[config.mk]
export PLATFORM = asap7
export DESIGN_NAME = kernel_launch_arbiter
export DESIGN_NICKNAME = d
export VERILOG_FILES = /design/src/rtl/kernel_launch_arbiter.sv
export SDC_FILE = /design/constraint.sdc
export NUM_CORES = 1
export LEC_CHECK = 0
export ABC_AREA = 1
export BUFFER_PORTS_ARGS = -buffer_cell BUFx2_ASAP7_75t_R
export CAP_MARGIN = 20
export CORE_UTILIZATION = 55
export CORNER = TC
export CTS_BUF_LIST = BUFx16f_ASAP7_75t_R
export DETAILED_ROUTE_END_ITERATION = 10
export PLACE_DENSITY = 0.78
export SYNTH_ARGS = -nofsm -noshare
export SYNTH_HDL_FRONTEND = slang
export SYNTH_SLANG_ARGS = --single-unit
[constraint.sdc]
# times in ps, capacitances in fF
create_clock -name clk -period 590 [get_ports clk]
set_input_delay 29.5 -clock clk [delete_from_list [all_inputs] [get_ports clk]]
set_output_delay 29.5 -clock clk [all_outputs]
set_load 3 [all_outputs]
[src/rtl/kernel_launch_arbiter.sv]
// ---------------------------------------------------------------------------
// kernel_launch_arbiter
//
// Shares one OpenCL kernel datapath between NUM_REQ launch requesters.
// Requests are accepted round-robin. For the granted request the block
// drives the kernel handshake (on -> complete -> clean -> cleaned) and
// measures the launch duration in cycles. An optional watchdog and an
// external abort both end the launch through a kernel reset phase
// (RECOVER). Every launch returns exactly one completion record.
//
// Ports
//   clk, reset           clock, synchronous active-high reset
//   req_valid[i]         requester i wants a launch (held until granted)
//   req_select           per-requester kernel id, slice i at [i*SEL_W +: SEL_W]
//   req_grant            one-hot 1-cycle pulse, request accepted
//   abort                force termination of the in-flight launch
//   busy                 high whenever the controller is not idle
//   k_rstn               kernel reset (active-low)
//   k_select             kernel id captured at grant
//   k_on                 1-cycle kernel start pulse
//   k_complete           kernel reports it has finished
//   k_clean              1-cycle clean pulse
//   k_cleaned            kernel reports clean is finished
//   done_valid           1-cycle completion pulse
//   done_id              requester index of the completed launch
//   done_status          00 ok, 01 watchdog timeout, 10 abort
//   done_cycles          launch duration (k_on cycle counts as 1)
//
// All outputs come straight from flops.
// ---------------------------------------------------------------------------
module kernel_launch_arbiter #(
   parameter int NUM_REQ        = 4,
   parameter int SEL_W          = 8,
   parameter int CNT_W          = 48,
   parameter int TIMEOUT_CYCLES = 0,
   parameter int RST_CYCLES     = 4
) (
   input  logic                         clk,
   input  logic                         reset,
   input  logic [NUM_REQ-1:0]           req_valid,
   input  logic [NUM_REQ*SEL_W-1:0]     req_select,
   output logic [NUM_REQ-1:0]           req_grant,
   input  logic                         abort,
   output logic                         busy,
   output logic                         k_rstn,
   output logic [SEL_W-1:0]             k_select,
   output logic                         k_on,
   input  logic                         k_complete,
   output logic                         k_clean,
   input  logic                         k_cleaned,
   output logic                         done_valid,
   output logic [$clog2(NUM_REQ)-1:0]   done_id,
   output logic [1:0]                   done_status,
   output logic [CNT_W-1:0]             done_cycles
);

   localparam int ID_W  = $clog2(NUM_REQ);
   localparam int RST_W = (RST_CYCLES > 1) ? $clog2(RST_CYCLES) : 1;

   localparam logic [CNT_W-1:0]   CNT_MAX     = {CNT_W{1'b1}};
   localparam logic [CNT_W-1:0]   CNT_ONE     = CNT_W'(1);
   localparam logic [CNT_W-1:0]   TIMEOUT_LIM = CNT_W'(TIMEOUT_CYCLES);
   localparam logic [RST_W-1:0]   RST_LOAD    = RST_W'(RST_CYCLES - 1);
   localparam logic [ID_W-1:0]    LAST_ID     = ID_W'(NUM_REQ - 1);
   localparam logic [NUM_REQ-1:0] GRANT_ONE   = NUM_REQ'(1);

   localparam logic [1:0] ST_OK      = 2'b00;
   localparam logic [1:0] ST_TIMEOUT = 2'b01;
   localparam logic [1:0] ST_ABORT   = 2'b10;

   typedef enum logic [2:0] {
      S_IDLE    = 3'd0,
      S_LAUNCH  = 3'd1,
      S_RUN     = 3'd2,
      S_CLEAN   = 3'd3,
      S_RECOVER = 3'd4,
      S_DONE    = 3'd5
   } state_t;

   state_t               state_q, state_d;
   logic [ID_W-1:0]      ptr_q, ptr_d;
   logic [CNT_W-1:0]     cnt_q, cnt_d;
   logic [RST_W-1:0]     rst_cnt_q, rst_cnt_d;
   logic [ID_W-1:0]      cur_id_q, cur_id_d;
   logic [1:0]           cur_status_q, cur_status_d;

   logic [NUM_REQ-1:0]   grant_q, grant_d;
   logic                 busy_q, busy_d;
   logic                 k_rstn_q, k_rstn_d;
   logic [SEL_W-1:0]     k_select_q, k_select_d;
   logic                 k_on_q, k_on_d;
   logic                 k_clean_q, k_clean_d;
   logic                 done_valid_q, done_valid_d;
   logic [ID_W-1:0]      done_id_q, done_id_d;
   logic [1:0]           done_status_q, done_status_d;
   logic [CNT_W-1:0]     done_cycles_q, done_cycles_d;

   logic                 pick_found_s;
   logic [ID_W-1:0]      pick_idx_s;
   logic [ID_W-1:0]      pick_next_s;
   logic [CNT_W-1:0]     cnt_inc_s;
   logic                 wd_hit_s;

   // Round-robin pick: first valid requester at or after ptr_q, wrapping.
   // The loop runs from the farthest offset down so the nearest one wins.
   always_comb begin
      int          cand;
      logic [ID_W-1:0] cand_idx;
      pick_found_s = |req_valid;
      pick_idx_s   = '0;
      cand         = 0;
      cand_idx     = '0;
      for (int off = NUM_REQ - 1; off >= 0; off--) begin
         cand = int'(ptr_q) + off;
         cand = (cand >= NUM_REQ) ? (cand - NUM_REQ) : cand;
         cand_idx   = ID_W'(cand);
         pick_idx_s = req_valid[cand_idx] ? cand_idx : pick_idx_s;
      end
      pick_next_s = (pick_idx_s == LAST_ID) ? '0 : (pick_idx_s + ID_W'(1));
   end

   // Saturating counter increment and watchdog compare.
   // The compare is an equality: once the limit is passed on a completing
   // event the watchdog cannot fire again for this launch.
   always_comb begin
      cnt_inc_s = (cnt_q == CNT_MAX) ? cnt_q : (cnt_q + CNT_ONE);
      wd_hit_s  = (TIMEOUT_CYCLES != 0) && (cnt_q == TIMEOUT_LIM);
   end

   // Launch sequencer: next state and next values of all registered outputs.
   always_comb begin
      state_d       = state_q;
      ptr_d         = ptr_q;
      cnt_d         = cnt_q;
      rst_cnt_d     = rst_cnt_q;
      cur_id_d      = cur_id_q;
      cur_status_d  = cur_status_q;
      grant_d       = '0;
      k_select_d    = k_select_q;
      k_on_d        = 1'b0;
      k_clean_d     = 1'b0;
      done_valid_d  = 1'b0;
      done_id_d     = done_id_q;
      done_status_d = done_status_q;
      done_cycles_d = done_cycles_q;

      case (state_q)
         S_IDLE: begin
            if (!abort && pick_found_s) begin
               state_d    = S_LAUNCH;
               grant_d    = GRANT_ONE << pick_idx_s;
               k_on_d     = 1'b1;
               k_select_d = SEL_W'(req_select >> (pick_idx_s * SEL_W));
               cnt_d      = CNT_ONE;
               cur_id_d   = pick_idx_s;
               ptr_d      = pick_next_s;
            end else begin
               state_d = S_IDLE;
            end
         end

         // k_complete is deliberately not looked at here.
         S_LAUNCH: begin
            if (abort) begin
               state_d      = S_RECOVER;
               cur_status_d = ST_ABORT;
               rst_cnt_d    = RST_LOAD;
            end else begin
               state_d = S_RUN;
               cnt_d   = cnt_inc_s;
            end
         end

         // Priority: abort, then the completing event, then the watchdog.
         S_RUN: begin
            if (abort) begin
               state_d      = S_RECOVER;
               cur_status_d = ST_ABORT;
               rst_cnt_d    = RST_LOAD;
            end else if (k_complete) begin
               state_d   = S_CLEAN;
               k_clean_d = 1'b1;
               cnt_d     = cnt_inc_s;
            end else if (wd_hit_s) begin
               state_d      = S_RECOVER;
               cur_status_d = ST_TIMEOUT;
               rst_cnt_d    = RST_LOAD;
            end else begin
               cnt_d = cnt_inc_s;
            end
         end

         S_CLEAN: begin
            if (abort) begin
               state_d      = S_RECOVER;
               cur_status_d = ST_ABORT;
               rst_cnt_d    = RST_LOAD;
            end else if (k_cleaned) begin
               state_d       = S_DONE;
               cur_status_d  = ST_OK;
               done_valid_d  = 1'b1;
               done_id_d     = cur_id_q;
               done_status_d = ST_OK;
               done_cycles_d = cnt_q;
            end else if (wd_hit_s) begin
               state_d      = S_RECOVER;
               cur_status_d = ST_TIMEOUT;
               rst_cnt_d    = RST_LOAD;
            end else begin
               cnt_d = cnt_inc_s;
            end
         end

         // Counter is frozen; rst_cnt_q counts the remaining k_rstn-low cycles.
         S_RECOVER: begin
            if (rst_cnt_q == '0) begin
               state_d       = S_DONE;
               done_valid_d  = 1'b1;
               done_id_d     = cur_id_q;
               done_status_d = cur_status_q;
               done_cycles_d = cnt_q;
            end else begin
               rst_cnt_d = rst_cnt_q - RST_W'(1);
            end
         end

         S_DONE: begin
            state_d = S_IDLE;
         end

         default: begin
            state_d = S_IDLE;
         end
      endcase

      // Level outputs follow the state they will be registered alongside.
      k_rstn_d = (state_d != S_RECOVER);
      busy_d   = (state_d != S_IDLE);
   end

   // State and output registers.
   always_ff @(posedge clk) begin
      if (reset) begin
         state_q       <= S_IDLE;
         ptr_q         <= '0;
         cnt_q         <= '0;
         rst_cnt_q     <= '0;
         cur_id_q      <= '0;
         cur_status_q  <= ST_OK;
         grant_q       <= '0;
         busy_q        <= 1'b0;
         k_rstn_q      <= 1'b0;
         k_select_q    <= '0;
         k_on_q        <= 1'b0;
         k_clean_q     <= 1'b0;
         done_valid_q  <= 1'b0;
         done_id_q     <= '0;
         done_status_q <= 2'b00;
         done_cycles_q <= '0;
      end else begin
         state_q       <= state_d;
         ptr_q         <= ptr_d;
         cnt_q         <= cnt_d;
         rst_cnt_q     <= rst_cnt_d;
         cur_id_q      <= cur_id_d;
         cur_status_q  <= cur_status_d;
         grant_q       <= grant_d;
         busy_q        <= busy_d;
         k_rstn_q      <= k_rstn_d;
         k_select_q    <= k_select_d;
         k_on_q        <= k_on_d;
         k_clean_q     <= k_clean_d;
         done_valid_q  <= done_valid_d;
         done_id_q     <= done_id_d;
         done_status_q <= done_status_d;
         done_cycles_q <= done_cycles_d;
      end
   end

   assign req_grant   = grant_q;
   assign busy        = busy_q;
   assign k_rstn      = k_rstn_q;
   assign k_select    = k_select_q;
   assign k_on        = k_on_q;
   assign k_clean     = k_clean_q;
   assign done_valid  = done_valid_q;
   assign done_id     = done_id_q;
   assign done_status = done_status_q;
   assign done_cycles = done_cycles_q;

endmodule

==> metrics.md, run 1 <==
| Metric | Value |
|---|---|
| DRT Pass-1 Iters | 2 |
| Leak Pwr | 0.1171 uW |
| Pwr Density | 8206 nW/um2 |
| Core area | 205.5 um2 |
| Root Buffer | BUFx16f |
| Wire length per cell | 1.829 um |
| DR vias | 7969 |
| Worst-path fanout max | 13 |
| DP Wirelength | 1582 um |
| Synth top area share | 32.09% |
| CTS tree | built |
| M3 global-route usage | 20.87% |
| GRT Util Overall | 10.37% |
| Skew-Pair Late Insertion Delay | 60 ps |
| Drt via density | 6.608 |
| Mapped Area | 114.5 um2 |
| Crit-path leading delay family | simple AND/OR/NAND/NOR gates |
| GRT overflow | 0 |
| Most instantiated library cell after synthesis | INVx1 |
| Slowest stage delay, CP | 106 ps |
| CP max-delay cell | DFFHQNx1 |
| Syn. warnings | 1 |
| Vias in the first global route | 7680 |
| First-pass GRT wire length | 3600 um |
| CP Data Arrival Time | 490 ps |
| Most instantiated cells after synthesis | INVx1, NAND2x1, DFFHQNx1 |
| GPL Wtd Cong | 0.5686 |
| Post-route setup TNS | 0 ps |
| Max-cap violations | 0 |
| H-tree Lvls | 4 |
| Top post-synthesis cells by area | DFFHQNx1, NAND2x1, OA21x2 |
| Die Wd | 16.43 um |
| Gr busiest metal | M2 |
| Initial DRC count | 107 |
| Layout Skew | 6.143 ps |
| Flops & latches, synth | 126 |
| Clock share of power | 36.4% |
| Switch share | 35.18% |
| Row count | 53 |
| CP cell instances | INVx2, NAND2x1, AOI21x1, NOR2x1, INVx1, AOI21x1, NAND2x2, NAND2x2, NOR2x1, AOI22x1, BUFx2, NAND2x2 |
| Final Routed Wirelength | 2206 um |
| Area growth syn-to-layout | 14.22% |
| Setup bufs post-CTS | 0 |
| Setup crit end kind | register |
| Slew Limit Fails | 0 |
| Peak VDD IR | 2.965 mV |
| Final nets | 1128 |
| Fmax | 2284 MHz |
| Avg Inst Size Synth | 0.1157 um2 |
| Crit path top cell by count | NAND2x2 |
| M4 usage | 4.843% |
| DIE HEIGHT | 16.43 um |
| Starting density of the core | 55.71% |
| Share of flip-flops with an asynchronous set or reset | 0% |
| CTS Buffer Depth | 2 |
| Startpoint types | register |
| Worst path buffer plus inverter count | 3 |
| HP Class | input port to register |
| Worst relative slew slack | 26.75% |
| Share of layout cells above drive strength 1 | 29.73% |
| Sequential power share | 31.1% |
| Post-Syn Instances | 990 |
| Cts bufs inserted | 17 |
| Clock sink count | 126 |
| Type of the worst setup path | register to register |
| Logic pwr share | 32.5% |
| Pint | 695.7 uW |
| R2R Setup Slk | 152 ps |
| GRT M2 Usage | 22.33% |
| Routed Antenna Nets | 0 |
| Post-synth cell types | 29 |
| # DRC | 0 |
| RSZ-0062 raised after global routing | no |
| Die area | 269.9 um2 |
| Outcome | finished clean |
| Fin. Hold Viols | 0 |
| Synth Flop Type | DFFHQNx1 |
| IO Pins | 110 |
| Synth area leader | DFFHQNx1 |
| Final setup fails | 0 |
| Net Sw Power | 377.6 uW |
| Dpl cells | 1166 |
| Largest net degree at the start of global routing | 57 |
| Synthesized net count | 1031 |
| Actual slew at the worst max-slew pin | 234.4 ps |
| Fin cells | 1206 |
| # diodes | 0 |
| Sequential element share of the synthesized area | 32.09% |
| Number of port buffers | 108 |
| Minimum clock period | 437.7 ps |
| Final worst path period share | 74.19% |
| Critical Path RT | 642 ps |
| Clock slew seen by the registers of the worst setup and hold paths | 12 ps |
[kinds of logic after synthesis]
family | synth area share (%)
and+or+nand+nor | 30.65
AOI/OAI and AO/OA | 24.29
buffers and inverters | 9.855
DFF | 32.09
xor gates and xnor gates | 3.081
other | 0.03820
[flip-flops by register name (all words and copies together), names as in the netlist, 2 cells and up]
name         count
cur_id_q         2
ptr_q            2
cnt_q           48
done_cycles     48
k_select         8
state_q          3
req_grant        4
done_id          2
rst_cnt_q        2
[worst reg2reg max path: stages (launching register included)]
cell and delay [ps]:
DFFHQNx1 106, INVx2 47, NAND2x1 31, AOI21x1 20
NOR2x1 21, INVx1 14, AOI21x1 31, NAND2x2 28
NAND2x2 44, NOR2x1 36, AOI22x1 21, BUFx2 24
NAND2x2 8
[per-layer routing]
metal  share of wire [%]  wire, um  vias to the layer above
M1                     -         -                     3306
M2                    38       845                     4225
M3                    49      1079                      387
M4                    11       234                       51
M5                   2.1        47                        0
M6                     0         0                        0
M7                     0         0                        -
[layout by cell type, fill, tap and decap left out, drive strengths merged, types with 2 or more instances in the layout]
master,n
AOI211,3
AND4,5
DFFHQN,126
AOI22,2
XOR2,20
INV,185
AOI21,90
AO21,21
OR4,15
AO32,2
XNOR2,2
NAND2,150
OAI21,30
OR3,6
NOR2,129
BUF,143
OA21,106
NAND3,22
AND2,23
AND3,17
[metrics by stage]
step | power [uW] | util, % | setup slack (ps) | cell area [um2] | hold slack (ps)
floorplan | 644.9 | - | 259.2 | 114.5 | 34.79
global placement | 685.9 | 59.53 | 178.5 | 122.4 | 53.15
detailed placement | 688.1 | 59.53 | 168.8 | 122.4 | 54.10
CTS | 1077 | 63.63 | 154.6 | 130.8 | 4.279
global route | 1103 | 63.63 | 135.3 | 130.8 | 7.284
finish | 1073 | 63.63 | 152.3 | 130.8 | 7.412
[final cells by class]
class,instances,area [um2]
multi-input cells,645,66.44
fillers,1119,74.75
flip-flops and latches,126,36.74
clock inverters,10,0.7873
clock buffers,22,7.057
repair buffers,121,8.894
tie cells,1,0.04374
inverters,175,7.742
well taps,106,3.091
[power groups by stage]
stage	Combinational, uW	Sequential [uW]	Clock [uW]
6_report	348	334	391
5_1_grt	365	336	402
4_1_cts	350	335	392
3_5_place_dp	347	341	0
3_3_place_gp	345	341	0
2_1_floorplan	309	336	0
[what timing repair did]
| item | in CTS | in global routing |
|---|---|---|
| hold buffers | 8 | 0 |
| resized for setup | 0 | 0 |
| hold endpoints to repair | 5 | 0 |
[final timing paths]
path / to / start / depth (start not counted)
max: k_select[5] / ptr_q[0] / 12
max reg2reg: k_select[5] / ptr_q[0] / 12
min: k_select[4] / req_select[12] / 4
min reg2reg: done_id[0] / cur_id_q[0] / 1
No activity file was read; power rests on OpenSTA's default activity.
==> run 2, diff against run 1 <==
- clock period: 590 -> 408 ps (I/O delays scaled with it)
==> run 2 against run 1 <==
  * Via count is 1.4% higher
  * Worst setup slack worse by 130 ps
  * Sequential power is 44% higher
  * Cell area is 0.96% higher
  * Critical path type unchanged
  * Critical endpoint is now k_select[4]
==> metrics.md, run 2 (synthesis gave the netlist of run 1 again) <==
| Metric | Value |
|---|---|
| R2r worst-path depth | 11 |
| HP Class | input port to register |
| Sequential power share | 31.1% |
| M3 WL | 1074 um |
| Fmax | 2606 MHz |
| Share of layout cells above drive strength 1 | 31.11% |
| CP max-delay cell | DFFHQNx1 |
| Skew-Pair Late Insertion Delay | 66 ps |
| Max-cap violations | 0 |
| DIE HEIGHT | 16.43 um |
| Area growth syn-to-layout | 15.32% |
| Starting density of the core | 55.71% |
| GRT Util Overall | 10.43% |
| Clock share of power | 33.8% |
| M4 WL | 253 um |
| Slew Limit Fails | 0 |
| GPL Wtd Cong | 0.5597 |
| Outcome | finished clean |
| Row count | 53 |
| Actual slew at the worst max-slew pin | 260.6 ps |
| Peak VDD IR | 4.443 mV |
| CP cell instances | INVx1, AOI21x1, NOR2x1, OAI21x1, NAND2x1, NAND2x2, NOR2x2, AOI22x1, BUFx2, NAND2x2, BUFx2 |
| Fillers | 1068 |
| Drt via density | 6.583 |
| Clock sink count | 126 |
| Final Routed Wirelength | 2226 um |
| Critical Path RT | 466 ps |
| Area of the multi-input gates | 66.44 um2 |
| Slowest stage delay, CP | 83 ps |
| Setup crit end kind | register |
| M2 WL | 851 um |
| Switch share | 35.37% |
| Critical path endpoint | k_select[4] |
| Pre-CTS setup slack | 38.54 ps |
| FF+latch area | 36.74 um2 |
| R2R Setup Slk | 24 ps |
| Final setup fails | 0 |
| Root Buffer | BUFx16f |
| Startpoint types | register |
| Leak Pwr | 0.1185 uW |
| Pint | 995.9 uW |
| Logic pwr share | 35.1% |
| Core area | 205.5 um2 |
| Cts bufs inserted | 17 |
| Worst relative slew slack | 18.56% |
| Minimum clock period | 383.7 ps |
| Most frequent cells in the layout | INVx1, NAND2x1, DFFHQNx1 |
| # DRC | 0 |
| CTS tree | built |
| Setup slack after layout | 24.34 ps |
| Clock slew seen by the registers of the worst setup and hold paths | 12 ps |
| Largest net degree at the start of global routing | 53 |
| DP Wirelength | 1632 um |
| DRT Pass-1 Iters | 4 |
| IO Pins | 110 |
| Post-route setup TNS | 0 ps |
| CTS Buffer Depth | 2 |
| Final nets | 1151 |
| Worst reg2reg path endpoint | k_select[4] |
| Die Wd | 16.43 um |
| Final worst path period share | 94.03% |
| RSZ-0062 raised after global routing | no |
| Type of the worst setup path | register to register |
| # diodes | 0 |
| CP Data Arrival Time | 441 ps |
| GRT overflow | 0 |
| Wire length per cell | 1.813 um |
| Net Sw Power | 545.1 uW |
| Fin. Hold Viols | 0 |
| Die area | 269.9 um2 |
| Critical Path Source | ptr_q[1] |
| Vias in the first global route | 7701 |
| Most common cell after layout, fill and taps aside | INVx1 |
| Overall Power | 1541 uW |
| DR vias | 8084 |
| Number of port buffers | 108 |
| Initial DRC count | 132 |
| Layout Skew | 13.82 ps |
| H-tree Lvls | 4 |
| RR Startpoint | ptr_q[1] |
| First-pass GRT wire length | 3635 um |
| Routed Antenna Nets | 0 |
| Pwr Density | 11670 nW/um2 |
| Worst-path fanout max | 9 |
==> run 2: cell count changes in the layout (fill, tap and decap cells not counted) <==
cell,previous run,this run
BUFx3,5,18
BUFx2,116,125
BUFx16f,22,20
INVx2,10,12
INVx6,2,0
BUFx6f,0,1
INVx3,3,4
==> run 2: per-stage QoR <==
stage                     cell area, um2  hold slack [ps]  std cells  util [%]
after floorplan                    114.5            25.69        990         -
after global placement             123.1            44.02       1174     59.90
after detailed placement           123.1            44.81       1174     59.90
after CTS                          131.4           0.1761       1220     63.92
after global routing               132.1           0.8809       1228     64.24
final                              132.1           0.8404       1228     64.24
==> run 2: what timing repair did <==
action | in CTS | in global routing
hold buffers | 15 | 2
hold endpoints to repair | 7 | 1
setup buffers | 0 | 6
endpoints found under the setup margin | 0 | 2
resized for setup | 0 | 0
==> run 2: worst min path at each step <==
stage,slack [ps],start,cells after the start,to
final,0.8,req_select[22],4,k_select[6]
after global routing,0.9,req_select[30],5,k_select[6]
after CTS,0.2,req_select[14],5,k_select[6]
after detailed placement,45,req_select[4],3,k_select[4]
after global placement,44,req_select[4],3,k_select[4]
after floorplan,26,req_select[4],2,k_select[4]
==> run 2: layout make-up <==
type | count | share of cell area [%]
Clock buffer | 20 | 4.858
Clock inverter | 11 | 0.5631
Inverter | 175 | 5.863
Multi-Input combinational cell | 645 | 50.31
Sequential cell | 126 | 27.82
Tap cell | 106 | 2.341
Tie cell | 1 | 0.03312
Timing Repair Buffer | 144 | 8.204
==> run 2: power groups by stage <==
| stage | combinational [uW] | clock, uW | sequential [uW] |
|---|---|---|---|
| 2_1_floorplan | 447 | 0 | 486 |
| 3_3_place_gp | 514 | 0 | 489 |
| 3_5_place_dp | 517 | 0 | 489 |
| 4_1_cts | 525 | 523 | 480 |
| 5_1_grt | 567 | 537 | 482 |
| 6_report | 541 | 520 | 480 |
==> run 2: routing by layer <==
layer  GRT usage, %  up-vias  share of wire (%)
M1                -     3351                  -
M2            23.04     4291                 38
M3            20.69      386                 48
M4            5.050       56                 11
M5            2.206        0                2.1
M6                0        0                  0
M7                0        -                  0
==> run 2: critical path, delay by kind of cell (launching register included) <==
family | cells | cell delay [ps]
AOI/OAI and AO/OA | 3 | 75
DFF | 1 | 83
and+or+nand+nor | 5 | 137
buffers and inverters | 3 | 84
==> run 3, diff against run 2 <==
- CORE_MARGIN: default -> 1
- GPL_ROUTABILITY_DRIVEN: default -> 0
- REMOVE_ABC_BUFFERS: default -> 1
==> run 3 against run 2 <==
  * Non-clock buffer count is 5 higher
  * Global-route usage hardly changed
  * Clock power hardly changed
  * Via count is 0.62% higher
  * Sequential power hardly changed
  * Wire length is 1.1% lower
  * Largest cell class unchanged
  * Highest routed layer unchanged
==> metrics.md, run 3 (synthesis gave the netlist of run 1 again) <==
| Metric | Value |
|---|---|
| Outcome | finished clean |
| DP Wirelength | 1608 um |
| Initial DRC count | 99 |
| Slowest stage delay, CP | 56 ps |
| RSZ-0062 raised after global routing | no |
| Worst relative slew slack | 28.63% |
| HP Class | input port to register |
| Final setup fails | 0 |
| Number of port buffers | 108 |
| Fin. Hold Viols | 0 |
| CP Data Arrival Time | 433 ps |
| Vias in the first global route | 7783 |
| IO Pins | 110 |
| Cts bufs inserted | 17 |
| Final worst path period share | 92.87% |
| Most frequent cells in the layout | INVx1, NAND2x1, DFFHQNx1 |
| Die Wd | 16.43 um |
| # DRC | 0 |
| Most common cell after layout, fill and taps aside | INVx1 |
| Layout Skew | 6.487 ps |
| DRT Pass-1 Iters | 3 |
| Crit path top cell by count | NAND2x2 |
| CP cell instances | BUFx3, NAND2x1, AOI21x1, NOR2x1, INVx1, AOI21x1, NAND2x2, NAND2x2, NOR2x1, AOI22x1, BUFx2, NAND2x2, BUFx2 |
| Leak Pwr | 0.1193 uW |
| Clock slew seen by the registers of the worst setup and hold paths | 11 ps |
| GRT Util Overall | 10.40% |
| Routed Antenna Nets | 0 |
| Slew Limit Fails | 0 |
| Wire length per cell | 1.784 um |
| Final Routed Wirelength | 2202 um |
| Setup crit end kind | register |
| Final nets | 1156 |
| Fin cells | 1234 |
| Crit-path leading delay family | simple AND/OR/NAND/NOR gates |
| Drt via density | 6.592 |
| Fillers | 1108 |
| Largest net degree at the start of global routing | 53 |
| Share of layout cells above drive strength 1 | 31.47% |
| Fmax | 2639 MHz |
| Area after DPL | 123.4 um2 |
| DIE HEIGHT | 16.43 um |
| Hold_ws | 2.369 ps |
| DR vias | 8134 |
| Max-cap violations | 0 |
| Area growth syn-to-layout | 15.73% |
| Type of the worst setup path | register to register |
| Area of the multi-input gates | 66.44 um2 |
| Core area | 205.5 um2 |
| FF+latch area | 36.74 um2 |
| # diodes | 0 |
| CP max-delay cell | DFFHQNx1 |
| Skew-Pair Late Insertion Delay | 60 ps |
| Pwr Density | 11680 nW/um2 |
| Minimum clock period | 378.9 ps |
| Worst-path fanout max | 12 |
| Worst path buffer plus inverter count | 4 |
| First-pass GRT wire length | 3662 um |
| Finished layout cell area | 132.5 um2 |
| CTS Buffer Depth | 2 |
| H-tree Lvls | 4 |
| Peak VDD IR | 4.943 mV |
| Startpoint types | register |
| Row count | 53 |
| Critical Path RT | 462 ps |
| Actual slew at the worst max-slew pin | 228.4 ps |
| GRT overflow | 0 |
| Root Buffer | BUFx16f |
| Dpl cells | 1177 |
| Die area | 269.9 um2 |
| CTS tree | built |
| Starting density of the core | 55.71% |
| Clock sink count | 126 |
-- run 3: cell type report --
cell class                      instances  area share, %
Inverter                              175          5.842
Timing Repair Buffer                  149          8.549
Tap cell                              106          2.332
Multi-Input combinational cell        645          50.14
Clock buffer                           19          4.599
Tie cell                                1        0.03301
Sequential cell                       126          27.73
Clock inverter                         13         0.7812
-- run 3: routing by layer --
layer | up-vias | routed length, um | global-route usage [%]
M7 | - | 0 | 0
M5 | 0 | 46 | 2.068
M2 | 4331 | 840 | 23.29
M6 | 0 | 0 | 0
M1 | 3362 | - | -
M3 | 376 | 1088 | 21.03
M4 | 65 | 225 | 4.268
-- run 3: worst paths after layout --
kind | start | end | slack [ps] | cells after the start
hold / removal | abort | cur_status_q[1] | 2 | 3
setup / recovery | ptr_q[0] | k_select[5] | 29 | 13
setup reg to reg | ptr_q[0] | k_select[5] | 29 | 13
hold reg to reg | cur_id_q[0] | done_id[0] | 53 | 1
-- run 3: per-stage QoR --
step | power (uW) | util, % | setup slack (ps) | TNS [ps]
final | 1548 | 64.47 | 29.09 | 0
after global routing | 1594 | 64.47 | 14.08 | 0
after CTS | 1532 | 64.13 | 15.46 | 0
after detailed placement | 1010 | 60.06 | 46.11 | 0
after global placement | 1007 | 60.06 | 55.53 | 0
after floorplan | 891.8 | - | -509.9 | -27112
-- run 3: repair_timing --
item	4_1_cts	5_1_grt
setup buffers	0	8
hold buffers	17	0
endpoints found under the setup margin	0	2
resized for setup	0	0
hold endpoints to repair	6	0
-- run 3: worst min-delay path, cell delays in order --
cell	delay [ps]
BUFx2	20
NAND2x1	20
AOI21x1	12
-- run 3: power breakdown --
| part | switching (uW) | leakage (uW) | internal (uW) |
|---|---|---|---|
| logic | 347 | 0.0806 | 205 |
| registers | 19.5 | 0.0278 | 458 |
| clock network | 188 | 0.0109 | 330 |
